File: src/rtl/output_port_scheduler.sv
// Four-input wormhole output scheduler: round-robin grant on packet heads,
// packet lock until tail, and credit-based flow control toward the downstream buffer.
module output_port_scheduler #(
  parameter int flitWidth = 8,
  parameter int CREDITS   = 4
) (
  input  logic                 clk,
  input  logic                 rst_n,
  input  logic [3:0]           in_valid,
  input  logic [3:0]           in_head,
  input  logic [3:0]           in_tail,
  input  logic [flitWidth-1:0] in_flit0,
  input  logic [flitWidth-1:0] in_flit1,
  input  logic [flitWidth-1:0] in_flit2,
  input  logic [flitWidth-1:0] in_flit3,
  input  logic                 credit_return,
  output logic [3:0]           port_block,
  output logic [1:0]           mux_select,
  output logic                 out_valid,
  output logic [flitWidth-1:0] out_flit,
  output logic                 busy
);

  typedef enum logic {IDLE, LOCKED} state_t;

  state_t               state_reg, state_next;
  logic [1:0]           ptr_reg, ptr_next;
  logic [1:0]           sel_reg, sel_next;
  logic [3:0]           credit_reg, credit_next;
  logic                 out_valid_reg;
  logic [flitWidth-1:0] out_flit_reg;

  logic [3:0][flitWidth-1:0] flits;
  logic [3:0]                cand;
  logic [1:0]                order [4];
  logic [3:0]                rot_cand;
  logic [1:0]                winner;
  logic                      xfer;

  assign flits = {in_flit3, in_flit2, in_flit1, in_flit0};
  assign cand  = in_valid & in_head;
  assign xfer  = (state_reg == LOCKED) && in_valid[sel_reg] && (credit_reg != 4'd0);

  // order[k] is the k-th port visited by the round-robin search starting after ptr
  genvar gi;
  generate
    for (gi = 0; gi < 4; gi++) begin : g_port
      assign order[gi]      = ptr_reg + 2'(gi + 1);
      assign rot_cand[gi]   = cand[order[gi]];
      assign port_block[gi] = !(xfer && (sel_reg == 2'(gi)));
    end
  endgenerate

  always_comb begin
    winner = order[0];
    for (int i = 3; i >= 0; i--) begin
      if (rot_cand[i]) winner = order[i];
    end
  end

  always_comb begin
    state_next = state_reg;
    sel_next   = sel_reg;
    ptr_next   = ptr_reg;
    case (state_reg)
      IDLE: begin
        if (|cand) begin
          state_next = LOCKED;
          sel_next   = winner;
        end
      end
      LOCKED: begin
        if (xfer && in_tail[sel_reg]) begin
          state_next = IDLE;
          ptr_next   = sel_reg;
        end
      end
      default: state_next = IDLE;
    endcase
  end

  // A returned credit at full count is dropped; simultaneous use and return cancel
  always_comb begin
    credit_next = credit_reg;
    case ({xfer, credit_return})
      2'b10:   credit_next = credit_reg - 4'd1;
      2'b01:   if (credit_reg != 4'(CREDITS)) credit_next = credit_reg + 4'd1;
      default: credit_next = credit_reg;
    endcase
  end

  always_ff @(posedge clk) begin
    if (!rst_n) begin
      state_reg     <= IDLE;
      ptr_reg       <= 2'd3;
      sel_reg       <= 2'd0;
      credit_reg    <= 4'(CREDITS);
      out_valid_reg <= 1'b0;
      out_flit_reg  <= '0;
    end else begin
      state_reg     <= state_next;
      ptr_reg       <= ptr_next;
      sel_reg       <= sel_next;
      credit_reg    <= credit_next;
      out_valid_reg <= xfer;
      if (xfer) out_flit_reg <= flits[sel_reg];
    end
  end

  assign mux_select = sel_reg;
  assign out_valid  = out_valid_reg;
  assign out_flit   = out_flit_reg;
  assign busy       = (state_reg == LOCKED);

endmodule
File: config.mk
export PLATFORM = asap7
export DESIGN_NAME = output_port_scheduler
export DESIGN_NICKNAME = d
export VERILOG_FILES = /design/src/rtl/output_port_scheduler.sv
export SDC_FILE = /design/constraint.sdc
export NUM_CORES = 1
export LEC_CHECK = 0
export ABC_AREA = 1
export CELL_PAD_IN_SITES_DETAIL_PLACEMENT = 0
export CELL_PAD_IN_SITES_GLOBAL_PLACEMENT = 1
export CORE_ASPECT_RATIO = 1.2
export CORE_MARGIN = 1.5
export CORE_UTILIZATION = 35
export CORNER = WC
export DETAILED_ROUTE_END_ITERATION = 16
export DONT_BUFFER_PORTS = 1
export PLACE_DENSITY_LB_ADDON = 0.1
export SKIP_LAST_GASP = 1
export SLEW_MARGIN = 20
export SYNTH_ARGS = -nofsm -noshare
export SYNTH_HDL_FRONTEND = slang
export SYNTH_SLANG_ARGS = --single-unit
File: constraint.sdc
# times in ps, capacitances in fF
create_clock -name clk -period 540 [get_ports clk]
set_clock_uncertainty 5 [all_clocks]
set_input_delay 54 -clock clk [delete_from_list [all_inputs] [get_ports clk]]
set_output_delay 54 -clock clk [all_outputs]
set_load 1 [all_outputs]
---- Word-level counts from Yosys, hierarchy flattened ----
Index checks and enable logic that the tools add are counted.
cells by class
  add/sub/neg operators ................... 5
  multiply operators ...................... 0
  div/mod/pow operators ................... 0
  $lt $le $gt $ge ......................... 5
  equal/unequal tests ..................... 7
  shifts and indexed selects .............. 0
  muxes and demuxes ....................... 23
  bitwise gates (word level) .............. 2
  reduce and logical (&&, ||, !) cells .... 18
operators by type and width
  cell                   number
  $bmux W8 S2            1
  $lt A2 B3 Y1 const B   5
  $bmux W1 S2            6
  $mux W1                8
  $mux W2                4
  $mux W8                1
  $pmux W4 S2            1
  $logic_and A1 B1 Y1    7
  $eq A2 B2 Y1 const B   3
  $reduce_and A2 Y1      3
  $add A2 B2 Y2 const B  2
  $add A4 B1 Y4 const B  1
  $and A4 B4 Y4          1
  $eq A2 B1 Y1 const B   2
  $logic_not A1 Y1       4
  $mux W4                1
  $ne A4 B3 Y1 const B   1
  $reduce_bool A4 Y1     1
  $reduce_or A4 Y1       1
  $sub A4 B1 Y4 const B  1
  $add A2 B1 Y2 const B  1
  $logic_not A2 Y1       1
  $ne A2 B2 Y1 const B   1
  $pmux W1 S2            1
  2 further kinds        2
storage, ports and cells
  flip-flop bits (word level) ............. 18
  bits in latches ......................... 0
  bits in writable memories ............... 0
  bits in read-only memories .............. 0
  input port bits ......................... 47
  output and inout port bits .............. 16
  word-level logic and storage cells ...... 66
  memories ................................ 0

---- Longest topological paths before layout ----
Gate-level depths: netlist of run 1.
  word-level depth ........................ 7
  mapped depth ............................ 10
  mapped depth without buffers ............ 9

---- Worst setup path before layout of run 1 ----
Ideal clock, no wire load.
  path type ............................... register -> register
  from .................................... register sel_reg[0] (netlist: mux_select[0])
  to ...................................... register credit_reg[2]
  library setup time ...................... 29.9 ps
  arrival time ............................ 406.7 ps
  data required time ...................... 505.1 ps
  slack ................................... 98.4 ps
  stages on the path, launching flop included .. 10
  buffers on the path ..................... 1
  clock period less this slack ............ 441.6 ps
  cell sequence ........................... DFFHQNx1 BUFx6f NAND2x2 AOI21x1 NOR2x2 OAI21x1 FAx1 XNOR2x2 XOR2x2 OAI21x1
between the ends
  cells in the longest elaborated chain, start to end .. 7
  elaborated cells between the ends (all ways) .. 10
  those cells by class .................... eq/ne (3); mux (3); reduce/logical (4)
ends and longest elaborated chain
  item                                                                 RTL line  source
  start, declared                                                      28        logic [1:0] sel_reg, sel_next;
  start signal, assigned                                               103       sel_reg <= sel_next;
  $bmux W1 S2 (*)                                                      42        assign xfer = (state_reg == LOCKED) && in_valid[sel_reg] && (credit_reg != 4'd0);
  $mux W1 (not written as such) (*)                                    42
  $logic_and A1 B1 Y1 (*) (2 in a row)                                 42
  $eq A2 B1 Y1 / $eq A2 B2 Y1 (equally long branches)                  85        case ({xfer, credit_return})
  $ne A2 B2 Y1 (no line) / $reduce_bool A2 Y1 (equally long branches)  --
  $reduce_and A2 Y1 (no line)                                          --
  end signal, assigned                                                 97        credit_reg <= 4'(CREDITS);
  end signal, assigned                                                 104       credit_reg <= credit_next;
  end, declared                                                        29        logic [3:0] credit_reg, credit_next;
Every way passes the cells marked *; elsewhere a longest branch is shown, timed or not. The select of a mux whose other input is x is not followed.
A chain may end at the register's enable or synchronous reset.

---- Worst setup path after layout of run 1 ----
Same ends and word-level chain as after synthesis.

==> summary.txt, run 1 <==
Worst setup path
  • R2R setup slack: between 40 and 50 ps
  • Kind of critical path: reg2reg
  • R2r worst-path depth: 9
  • Critical path arrival: approximately 540 ps
  • CP max FO: 8
  • Crit path capture type: flip-flop
  • Worst r2r dst: credit_reg[2]
  • CP startpoint kind: flip-flop
  • WP data required: about 600 ps
  • R2r startpoint: mux_select[0]

Yosys
  • YS warnings: 1
  • Synth cell types: 23
  • Adder-cell share of the synthesized area: 0.00944
  • Compound-Gate Fraction of Synth Area: 0.305
  • Area share of xor/xnor cells in the synthesized design: 0.0223
  • Synth Net Count: ~240
  • Sequential fraction of the synthesis area: 0.243
  • Register bit total from synthesis: 18
  • Async SR Flop Fraction: 0
  • Synth Flop Type: DFFHQNx1
  • Synthesized area: between 20 and 25 µm²
  • Syn_area_per_cell: approximately 0.11 µm²
  • Mapped Cells: 190
  • Combinational family with the most area after synthesis: simple AND/OR/NAND/NOR gates
  • Simple logic cell fraction of the synthesized area: 0.339

Global route
  • Vias in the first global route: between 1,500 and 2,000
  • All-Layer GR Usage: 0.0528
  • First-pass GRT wire length: between 700 and 800 µm
  • Overflow after GRT: 0
  • Pin count of the biggest net entering global routing: 13

Power
  • Leak pwr: ~230 nW
  • Worst vdd ir: roughly 0.00095 V
  • PD cells: 5430 nW/µm²

Drt
  • M4 wire len: about 76 µm
  • M3 WL: a little under 200 µm
  • Drt wl/cell: ~2.0 µm
  • Via count: about 1,600
  • DRC errors left: 0
  • Iter 0 DRT Violations: 4
  • Vias per cell: 6.27
  • Final wirelength: roughly 510 µm
  • First drt pass iteration count: 2
  • Post-route antenna net violation count: 0
  • M2 WL: 201 µm

Timing
  • Hold_ws: between 20 and 25 ps
  • RSZ-0062 raised after global routing: no
  • Worst-Margin Slew: 140 ps
  • Period utilisation layout: 0.914
  • Slew Viols, Final: 0
  • Max transition margin: 0.562
  • Setup TNS: 0 ps
  • Achievable frequency: 2030 MHz
  • Setup Viol. Count Final: 0
  • Final critical-path required period: roughly 490 ps
  • Hold Vio Cnt, Final: 0

Finish
  • Area growth, synth to finish: 8.90%
  • Max reg flops: 8
  • # diodes: 0
  • Layout cell share with drive strength beyond 1: 0.171
  • Fin nets: 242

Floorplan
  • I/O pins: 63
  • Die span in x: between 10 and 15 µm
  • Core ar.: approximately 60 µm²
  • Die H: 11.6 µm
  • DIE AREA: ~120 µm²
  • Row count: 31
  • Initial Utilization: 0.362

CTS
  • TritonCTS clock tree: done
  • Postcts setup bufs: 0
  • Clock sink count: 18
  • CTS H-tree depth: 1
  • Post-cts sizing count: 0
  • Clk buf depth: 2
  • TritonCTS buffer count: 3
  • Insertion delay to the later sink of the worst-skew pair: between 60 and 70 ps
  • Clock root buffer: BUFx2
  • Clk slew on worst S/H paths: 50 ps
  • CTS Hold Bufs: 1

Placement
  • HPWL after DPL: about 440 µm
  • Placer congestion estimate: 0.541
  • Port buffer count: 0

Min path
  • Worst hold path cell count: 3
  • Hold wc startpoint: credit_return
  • Hold Path Sink: credit_reg[2]
  • Worst min-delay path category: in2reg

Job
  • Maxcap violations: 0

Run status
  • Status: finished, final reports clean
cells in the final DEF, fill, tap and decap left out, types with 2 or more instances in the layout:
cell type	instances
INVx1	24
AND2x2	12
AO21x1	14
AO22x1	18
OR3x1	13
OA21x2	2
INVx3	3
XOR2x2	2
NOR2x1	11
BUFx2	6
NOR2x2	3
NAND3x1	3
AND3x1	16
DFFHQNx1	18
AOI21x1	10
NAND2x1	18
OAI21x1	14
through the flow:
step	setup WS (ps)	area, µm²	utilization	cells	total power [mW]
finish	46.2	23.5	0.395	255	0.128
global route	24.4	23.5	0.395	255	0.133
CTS	44.8	23.5	0.395	255	0.129
detailed placement	47.4	23.1	0.388	250	0.112
global placement	59.8	23.1	0.388	250	0.111
floorplan	98.4	21.6	-	190	0.107
synthesized netlist by cell type (10+ instances only):
cell type | number | area share
NAND2x1 | 18 | 0.073
DFFHQNx1 | 18 | 0.24
OAI21x1 | 14 | 0.076
AO21x1 | 14 | 0.057
AND2x2 | 12 | 0.049
NOR2x1 | 11 | 0.045
AO22x1 | 18 | 0.11
AOI21x1 | 10 | 0.054
AND3x1 | 16 | 0.065
OR3x1 | 13 | 0.053
INVx1 | 24 | 0.049
layout make-up:
cell class,count,area [µm²]
Sequential cell,18,5.25
Multi-Input combinational cell,140,14.6
Timing Repair Buffer,3,0.219
Tap cell,62,1.81
Fill cell,327,36.1
Inverter,28,1.33
Clock buffer,4,0.335
worst max path at each step:
stage | start | end | slack, ps
floorplan | mux_select[0] | credit_reg[2] | 98
global placement | mux_select[0] | credit_reg[2] | 60
detailed placement | mux_select[0] | credit_reg[2] | 47
CTS | mux_select[0] | credit_reg[2] | 45
global route | mux_select[0] | credit_reg[2] | 24
finish | mux_select[0] | credit_reg[2] | 46
routing by layer:
metal  track usage  vias to the layer above  part of all wire
M7               0                        -                 0
M4          0.0360                       23              0.15
M3          0.0861                      119              0.39
M6               0                        0                 0
M1               -                      649                 -
M2           0.117                      807              0.40
M5          0.0238                        0             0.057
critical path, stage by stage, from the launching register on:
cell,delay (ps)
DFFHQNx1,142
INVx3,40
NAND2x1,30
AOI21x1,25
NOR2x2,26
OAI21x1,38
FAx1,47
XNOR2x2,65
XOR2x2,41
OAI21x1,18
power breakdown:
part / switching (mW) / internal (mW) / total, mW
Clock: 0.00976 / 0.00709 / 0.0169
Sequential: 0.00742 / 0.0410 / 0.0485
Combinational: 0.0335 / 0.0288 / 0.0625
cells by family (layout without fill, tap and decap cells):
kind of cell             Yosys count  in the layout
XOR/XNOR                           3              3
AND/OR/NAND/NOR                   78             78
buffers and inverters             32             35
adder cells (fa/ha/maj)            1              1
AO/OA/AOI/OAI                     58             58
flip-flops                        18             18
Note: power is estimated with default switching activity, not from simulation.
==> inputs of run 2 (changes only) <==
Settings changed: CTS_BUF_LIST set to BUFx8_ASAP7_75t_R.
==> run 2 against run 1 <==
Sequential cell count stayed put. First-iteration DRC count rose by 25%. Clock power grew 75%. Non-clock buffer count is 1 higher. Count of clock-buffer cells in the layout unchanged. Register-to-register slack gained 6 ps. Wire length is 0.99% higher. Utilization is 0.73 points higher. Setup slack improved by 5.5 ps. Die area stayed put. Power rose by 10%. Largest cell class unchanged. Final cell count rose by 0.39%.
==> summary.txt, run 2 (same netlist as run 1, synthesis figures left out) <==
Placement
  • Placer congestion estimate: about 0.54
  • Placed Area: approximately 23 µm²
  • Port buffer count: 0
  • Worst setup slack after placement: approximately 47 ps
  • HPWL after DPL: around 440 µm

Floorplan
  • I/O pins: 63
  • DIE AREA: 118 µm²
  • Initial Utilization: 0.362
  • Die span in x: about 10 µm
  • Core ar.: approximately 60 µm²
  • Die H: ~12 µm
  • Row count: 31

Drt
  • DRC errors left: 0
  • First drt pass iteration count: 2
  • Via count: 1,605
  • Iter 0 DRT Violations: 5
  • Post-route antenna net violation count: 0
  • Final wirelength: between 500 and 600 µm
  • Vias per cell: approximately 6.3
  • Drt wl/cell: roughly 2.0 µm

Worst setup path
  • Crit path capture type: flip-flop
  • CP max FO: 8
  • Critical path arrival: approximately 530 ps
  • R2r startpoint: mux_select[0]
  • CP startpoint kind: flip-flop
  • Worst r2r dst: credit_reg[2]
  • R2r worst-path depth: 9
  • Setup crit end: credit_reg[2]
  • Kind of critical path: reg2reg
  • Crit. Startpoint: mux_select[0]
  • WP data required: slightly below 600 ps
  • R2R setup slack: a little over 50 ps

Global route
  • Overflow after GRT: 0
  • First-pass GRT wire length: 796 µm
  • Vias in the first global route: about 1,600
  • Pin count of the biggest net entering global routing: 12
  • All-Layer GR Usage: 0.0531

Timing
  • Slew Viols, Final: 0
  • Setup Viol. Count Final: 0
  • Worst-Margin Slew: 140 ps
  • Achievable frequency: 2050 MHz
  • Final setup margin: about 52 ps
  • RSZ-0062 raised after global routing: no
  • Setup TNS: 0 ps
  • Period utilisation layout: 0.904
  • Final critical-path required period: 488 ps
  • Hold_ws: ~23 ps
  • Max transition margin: 0.562
  • Hold Vio Cnt, Final: 0

CTS
  • Clk buf depth: 2
  • CTS H-tree depth: 1
  • TritonCTS buffer count: 3
  • Post-cts sizing count: 0
  • Clock root buffer: BUFx8
  • Clock sink count: 18
  • Clk slew on worst S/H paths: between 20 and 25 ps
  • Insertion delay to the later sink of the worst-skew pair: between 60 and 70 ps
  • TritonCTS clock tree: done

Finish
  • Commonest cells after routing, fill and taps aside: 24 x INVx1, 18 x NAND2x1, 18 x AO22x1, 18 x DFFHQNx1, 16 x AND3x1
  • Area growth, synth to finish: 10.9%
  • Max reg flops: 8
  • # diodes: 0
  • Final instance area: roughly 24 µm²
  • Layout cell share with drive strength beyond 1: 0.175
  • Fin nets: 243
  • Most common cell after layout, fill and taps aside: INVx1

Power
  • Worst vdd ir: roughly 0.0012 V
  • Seq pwr share: 0.347
  • Clk pwr share: 0.210
  • Internal: ~90 µW
  • Sw power: between 50 and 60 µW
  • Gate power share: 0.444
  • PD cells: roughly 5900 nW/µm²
  • Leak pwr: 243 nW
  • Sw frac: 0.361

Run status
  • Status: finished, final reports clean

Job
  • Maxcap violations: 0

Min path
  • Worst min-delay path category: in2reg
  • Hold wc startpoint: rst_n
-- run 2: cell count changes in the layout (fill, tap and decap cells not counted), sizes merged --
| cell | delta |
|---|---|
| BUF | +1 |
-- run 2: repair_timing --
action	CTS	global route
hold buffers	2	0
hold endpoints to repair	11	0
setup buffers	0	0
-- run 2: how the worst min path moves through the flow --
stage	cells past startpoint	endpoint
final	3	credit_reg[2]
after global routing	3	credit_reg[2]
after CTS	3	credit_reg[2]
after detailed placement	2	credit_reg[3]
after global placement	2	credit_reg[3]
after floorplan	1	out_valid
-- run 2: area by class of cell --
type                    instances  area, µm²
fillers                       326       35.7
clock buffers                   4      0.700
flip-flops and latches         18       5.25
repair buffers                  4      0.292
multi-input cells             140       14.6
inverters                      28       1.33
well taps                      62       1.81
-- run 2: power by group through the flow --
stage | clock network, mW | registers, mW | logic (mW)
2_1_floorplan | 0 | 0.0474 | 0.0594
3_3_place_gp | 0 | 0.0497 | 0.0616
3_5_place_dp | 0 | 0.0498 | 0.0624
4_1_cts | 0.0300 | 0.0488 | 0.0631
5_1_grt | 0.0309 | 0.0495 | 0.0663
6_report | 0.0296 | 0.0489 | 0.0625
-- run 2: critical path, cell delays in order, from the launching register on --
cell and delay (ps):
DFFHQNx1 133, INVx3 40, NAND2x1 30, AOI21x1 25, NOR2x2 26, OAI21x1 38
FAx1 47, XNOR2x2 65, XOR2x2 41, OAI21x1 18
-- run 2: through the flow --
| step | utilization | std cells | power (mW) |
|---|---|---|---|
| 4_1_cts | 0.402 | 256 | 0.142 |
| 3_3_place_gp | 0.388 | 250 | 0.111 |
| 3_5_place_dp | 0.388 | 250 | 0.112 |
| 5_1_grt | 0.402 | 256 | 0.147 |
| 2_1_floorplan | - | 190 | 0.107 |
| 6_report | 0.402 | 256 | 0.141 |
-- run 2: per-layer routing --
| layer | part of all wire | vias up | routed length (µm) | GRT usage |
|---|---|---|---|---|
| M3 | 0.39 | 119 | 202 | 0.0871 |
| M2 | 0.40 | 811 | 204 | 0.117 |
| M1 | - | 651 | - | - |
| M5 | 0.057 | 0 | 29 | 0.0227 |
| M4 | 0.15 | 24 | 75 | 0.0371 |
| M6 | 0 | 0 | 0 | 0 |
| M7 | 0 | - | 0 | 0 |
==> inputs of run 3 (changes only) <==
Settings changed: GPL_TIMING_DRIVEN set to 0, TNS_END_PERCENT set to 10.
==> run 3 against run 2 <==
Global-route usage about the same. Final area grew 0.91%. Sequential power fell by 4%. Non-clock buffer count grew 1. Critical path depth is the same. Combinational power rose by 4.3%. Worst hold slack got worse by 5.7 ps. Utilization up 0.37 points. First-iteration DRC count rose to 5.6 times the previous value. Critical endpoint unchanged. Largest power group unchanged.
==> summary.txt, run 3 (same netlist as run 1, synthesis figures left out) <==
Job
  • Maxcap violations: 0

Power
  • Sw power: between 50 and 60 µW
  • Pwr Total: 142 µW
  • Clk pwr share: 0.208
  • Internal: 90.5 µW
  • Leak pwr: 250 nW
  • Seq pwr share: 0.332
  • PD cells: ~5900 nW/µm²
  • Worst vdd ir: ~0.0012 V
  • Sw frac: 0.360
  • Gate power share: 0.460

Timing
  • Hold Vio Cnt, Final: 0
  • Achievable frequency: 2170 MHz
  • Final critical-path required period: 460 ps
  • Setup Viol. Count Final: 0
  • Max transition margin: 0.639
  • Period utilisation layout: 0.852
  • Setup TNS: 0 ps
  • Worst-Margin Slew: between 100 and 150 ps
  • RSZ-0062 raised after global routing: no
  • Slew Viols, Final: 0

Drt
  • Iter 0 DRT Violations: 28
  • Via count: 1,635
  • Vias per cell: about 6.4
  • First drt pass iteration count: 4
  • Final wirelength: about 510 µm
  • Drt wl/cell: around 2.0 µm
  • M3 WL: ~200 µm
  • Top layer in use: M5
  • M4 wire len: around 70 µm
  • M2 WL: around 200 µm
  • Post-route antenna net violation count: 0
  • DRC errors left: 0

Finish
  • Fillers: 321
  • Max reg flops: 8
  • # diodes: 0
  • Area of the multi-input gates: 14.6 µm²
  • Commonest cells after routing, fill and taps aside: 24 x INVx1, 18 x NAND2x1, 18 x AO22x1, 18 x DFFHQNx1, 16 x AND3x1
  • Fin nets: 244
  • Layout cell share with drive strength beyond 1: 0.179
  • Most common cell after layout, fill and taps aside: INVx1
  • Final instance area: roughly 24 µm²
  • Area growth, synth to finish: 11.9%
  • Reg area: approximately 5.2 µm²

Worst setup path
  • CP startpoint kind: flip-flop
  • CP max FO: 10
  • R2r worst-path depth: 9
  • R2r startpoint: mux_select[0]
  • R2R setup slack: 80 ps
  • Kind of critical path: reg2reg
  • WP data required: 577 ps
  • Critical path arrival: 497 ps
  • Crit path capture type: flip-flop
  • Worst r2r dst: credit_reg[2]

Floorplan
  • I/O pins: 63
  • Initial Utilization: 0.362
  • Core ar.: a little under 60 µm²
  • Die span in x: approximately 10 µm
  • Row count: 31
  • Die H: 11.6 µm
  • DIE AREA: around 120 µm²

Min path
  • Hold Path Sink: out_valid
  • Worst min-delay path category: in2reg
  • Hold wc startpoint: rst_n
  • Worst hold path cell count: 2

Placement
  • Placed Area: around 23 µm²
  • Placer congestion estimate: around 0.53
  • HPWL after DPL: 431 µm
  • Port buffer count: 0

Global route
  • Overflow after GRT: 0
  • Vias in the first global route: around 1,600
  • All-Layer GR Usage: 0.0526
  • First-pass GRT wire length: approximately 790 µm
  • Pin count of the biggest net entering global routing: 11

CTS
  • TritonCTS buffer count: 3
  • Clock root buffer: BUFx8
  • Clock sink count: 18
  • Post-cts sizing count: 0
  • Clk buf depth: 2
  • Clk slew on worst S/H paths: 21 ps
  • Postcts setup bufs: 0
  • Insertion delay to the later sink of the worst-skew pair: between 60 and 70 ps
  • CTS H-tree depth: 1
  • TritonCTS clock tree: done

Run status
  • Status: finished, final reports clean
## run 3: changes by cell type in the layout (fill, tap and decap cells not counted)
cell    change
BUFx6f      +2
BUFx2       -1
## run 3: area by class of cell
type / count / share of cell area
buffer: 4 / 0.0181
clock buffer: 4 / 0.0289
inverter: 28 / 0.0548
multi-input combinational: 140 / 0.604
sequential: 18 / 0.217
tap: 62 / 0.0747
timing repair buffer: 1 / 0.00301
## run 3: worst max-delay path by stage
stage / start / slack (ps) / depth (start not counted) / to
CTS: mux_select[0] / 79 / 9 / credit_reg[2]
global placement: mux_select[0] / 78 / 9 / credit_reg[2]
global route: mux_select[0] / 60 / 9 / credit_reg[2]
detailed placement: mux_select[0] / 78 / 9 / credit_reg[2]
floorplan: mux_select[0] / 98 / 9 / credit_reg[2]
finish: mux_select[0] / 80 / 9 / credit_reg[2]
## run 3: critical path, cell delays in order, from the launching register on
cell	delay, ps
DFFHQNx1	104
BUFx6f	50
NAND2x2	21
AOI21x1	22
NOR2x2	25
OAI21x1	39
FAx1	47
XNOR2x2	65
XOR2x2	41
OAI21x1	18
## run 3: stage by stage
step | cells | hold WS (ps) | setup slack [ps] | utilization
floorplan | 190 | 52.9 | 98.4 | -
global route | 257 | 16.4 | 60.0 | 0.406
finish | 257 | 17.3 | 79.9 | 0.406
global placement | 252 | 54.2 | 78.5 | 0.393
CTS | 257 | 17.0 | 78.8 | 0.406
detailed placement | 252 | 54.5 | 78.5 | 0.393
## run 3: power by group through the flow
stage	Clock [mW]	Combinational [mW]	Sequential [mW]
global placement	0	0.0643	0.0481
CTS	0.0300	0.0659	0.0471
finish	0.0295	0.0652	0.0471
detailed placement	0	0.0656	0.0482
floorplan	0	0.0594	0.0474
global route	0.0309	0.0694	0.0475
## run 3: per-layer routing
| layer | vias to the layer above | track usage |
|---|---|---|
| M3 | 108 | 0.0897 |
| M7 | - | 0 |
| M2 | 852 | 0.117 |
| M4 | 22 | 0.0301 |
| M1 | 653 | - |
| M6 | 0 | 0 |
| M5 | 0 | 0.0234 |
## run 3: what timing repair did
| item | 4_1_cts | 5_1_grt |
|---|---|---|
| hold buffers | 1 | 0 |
| endpoints found under the setup margin | 0 | 0 |
| endpoints found under the hold margin | 2 | 0 |
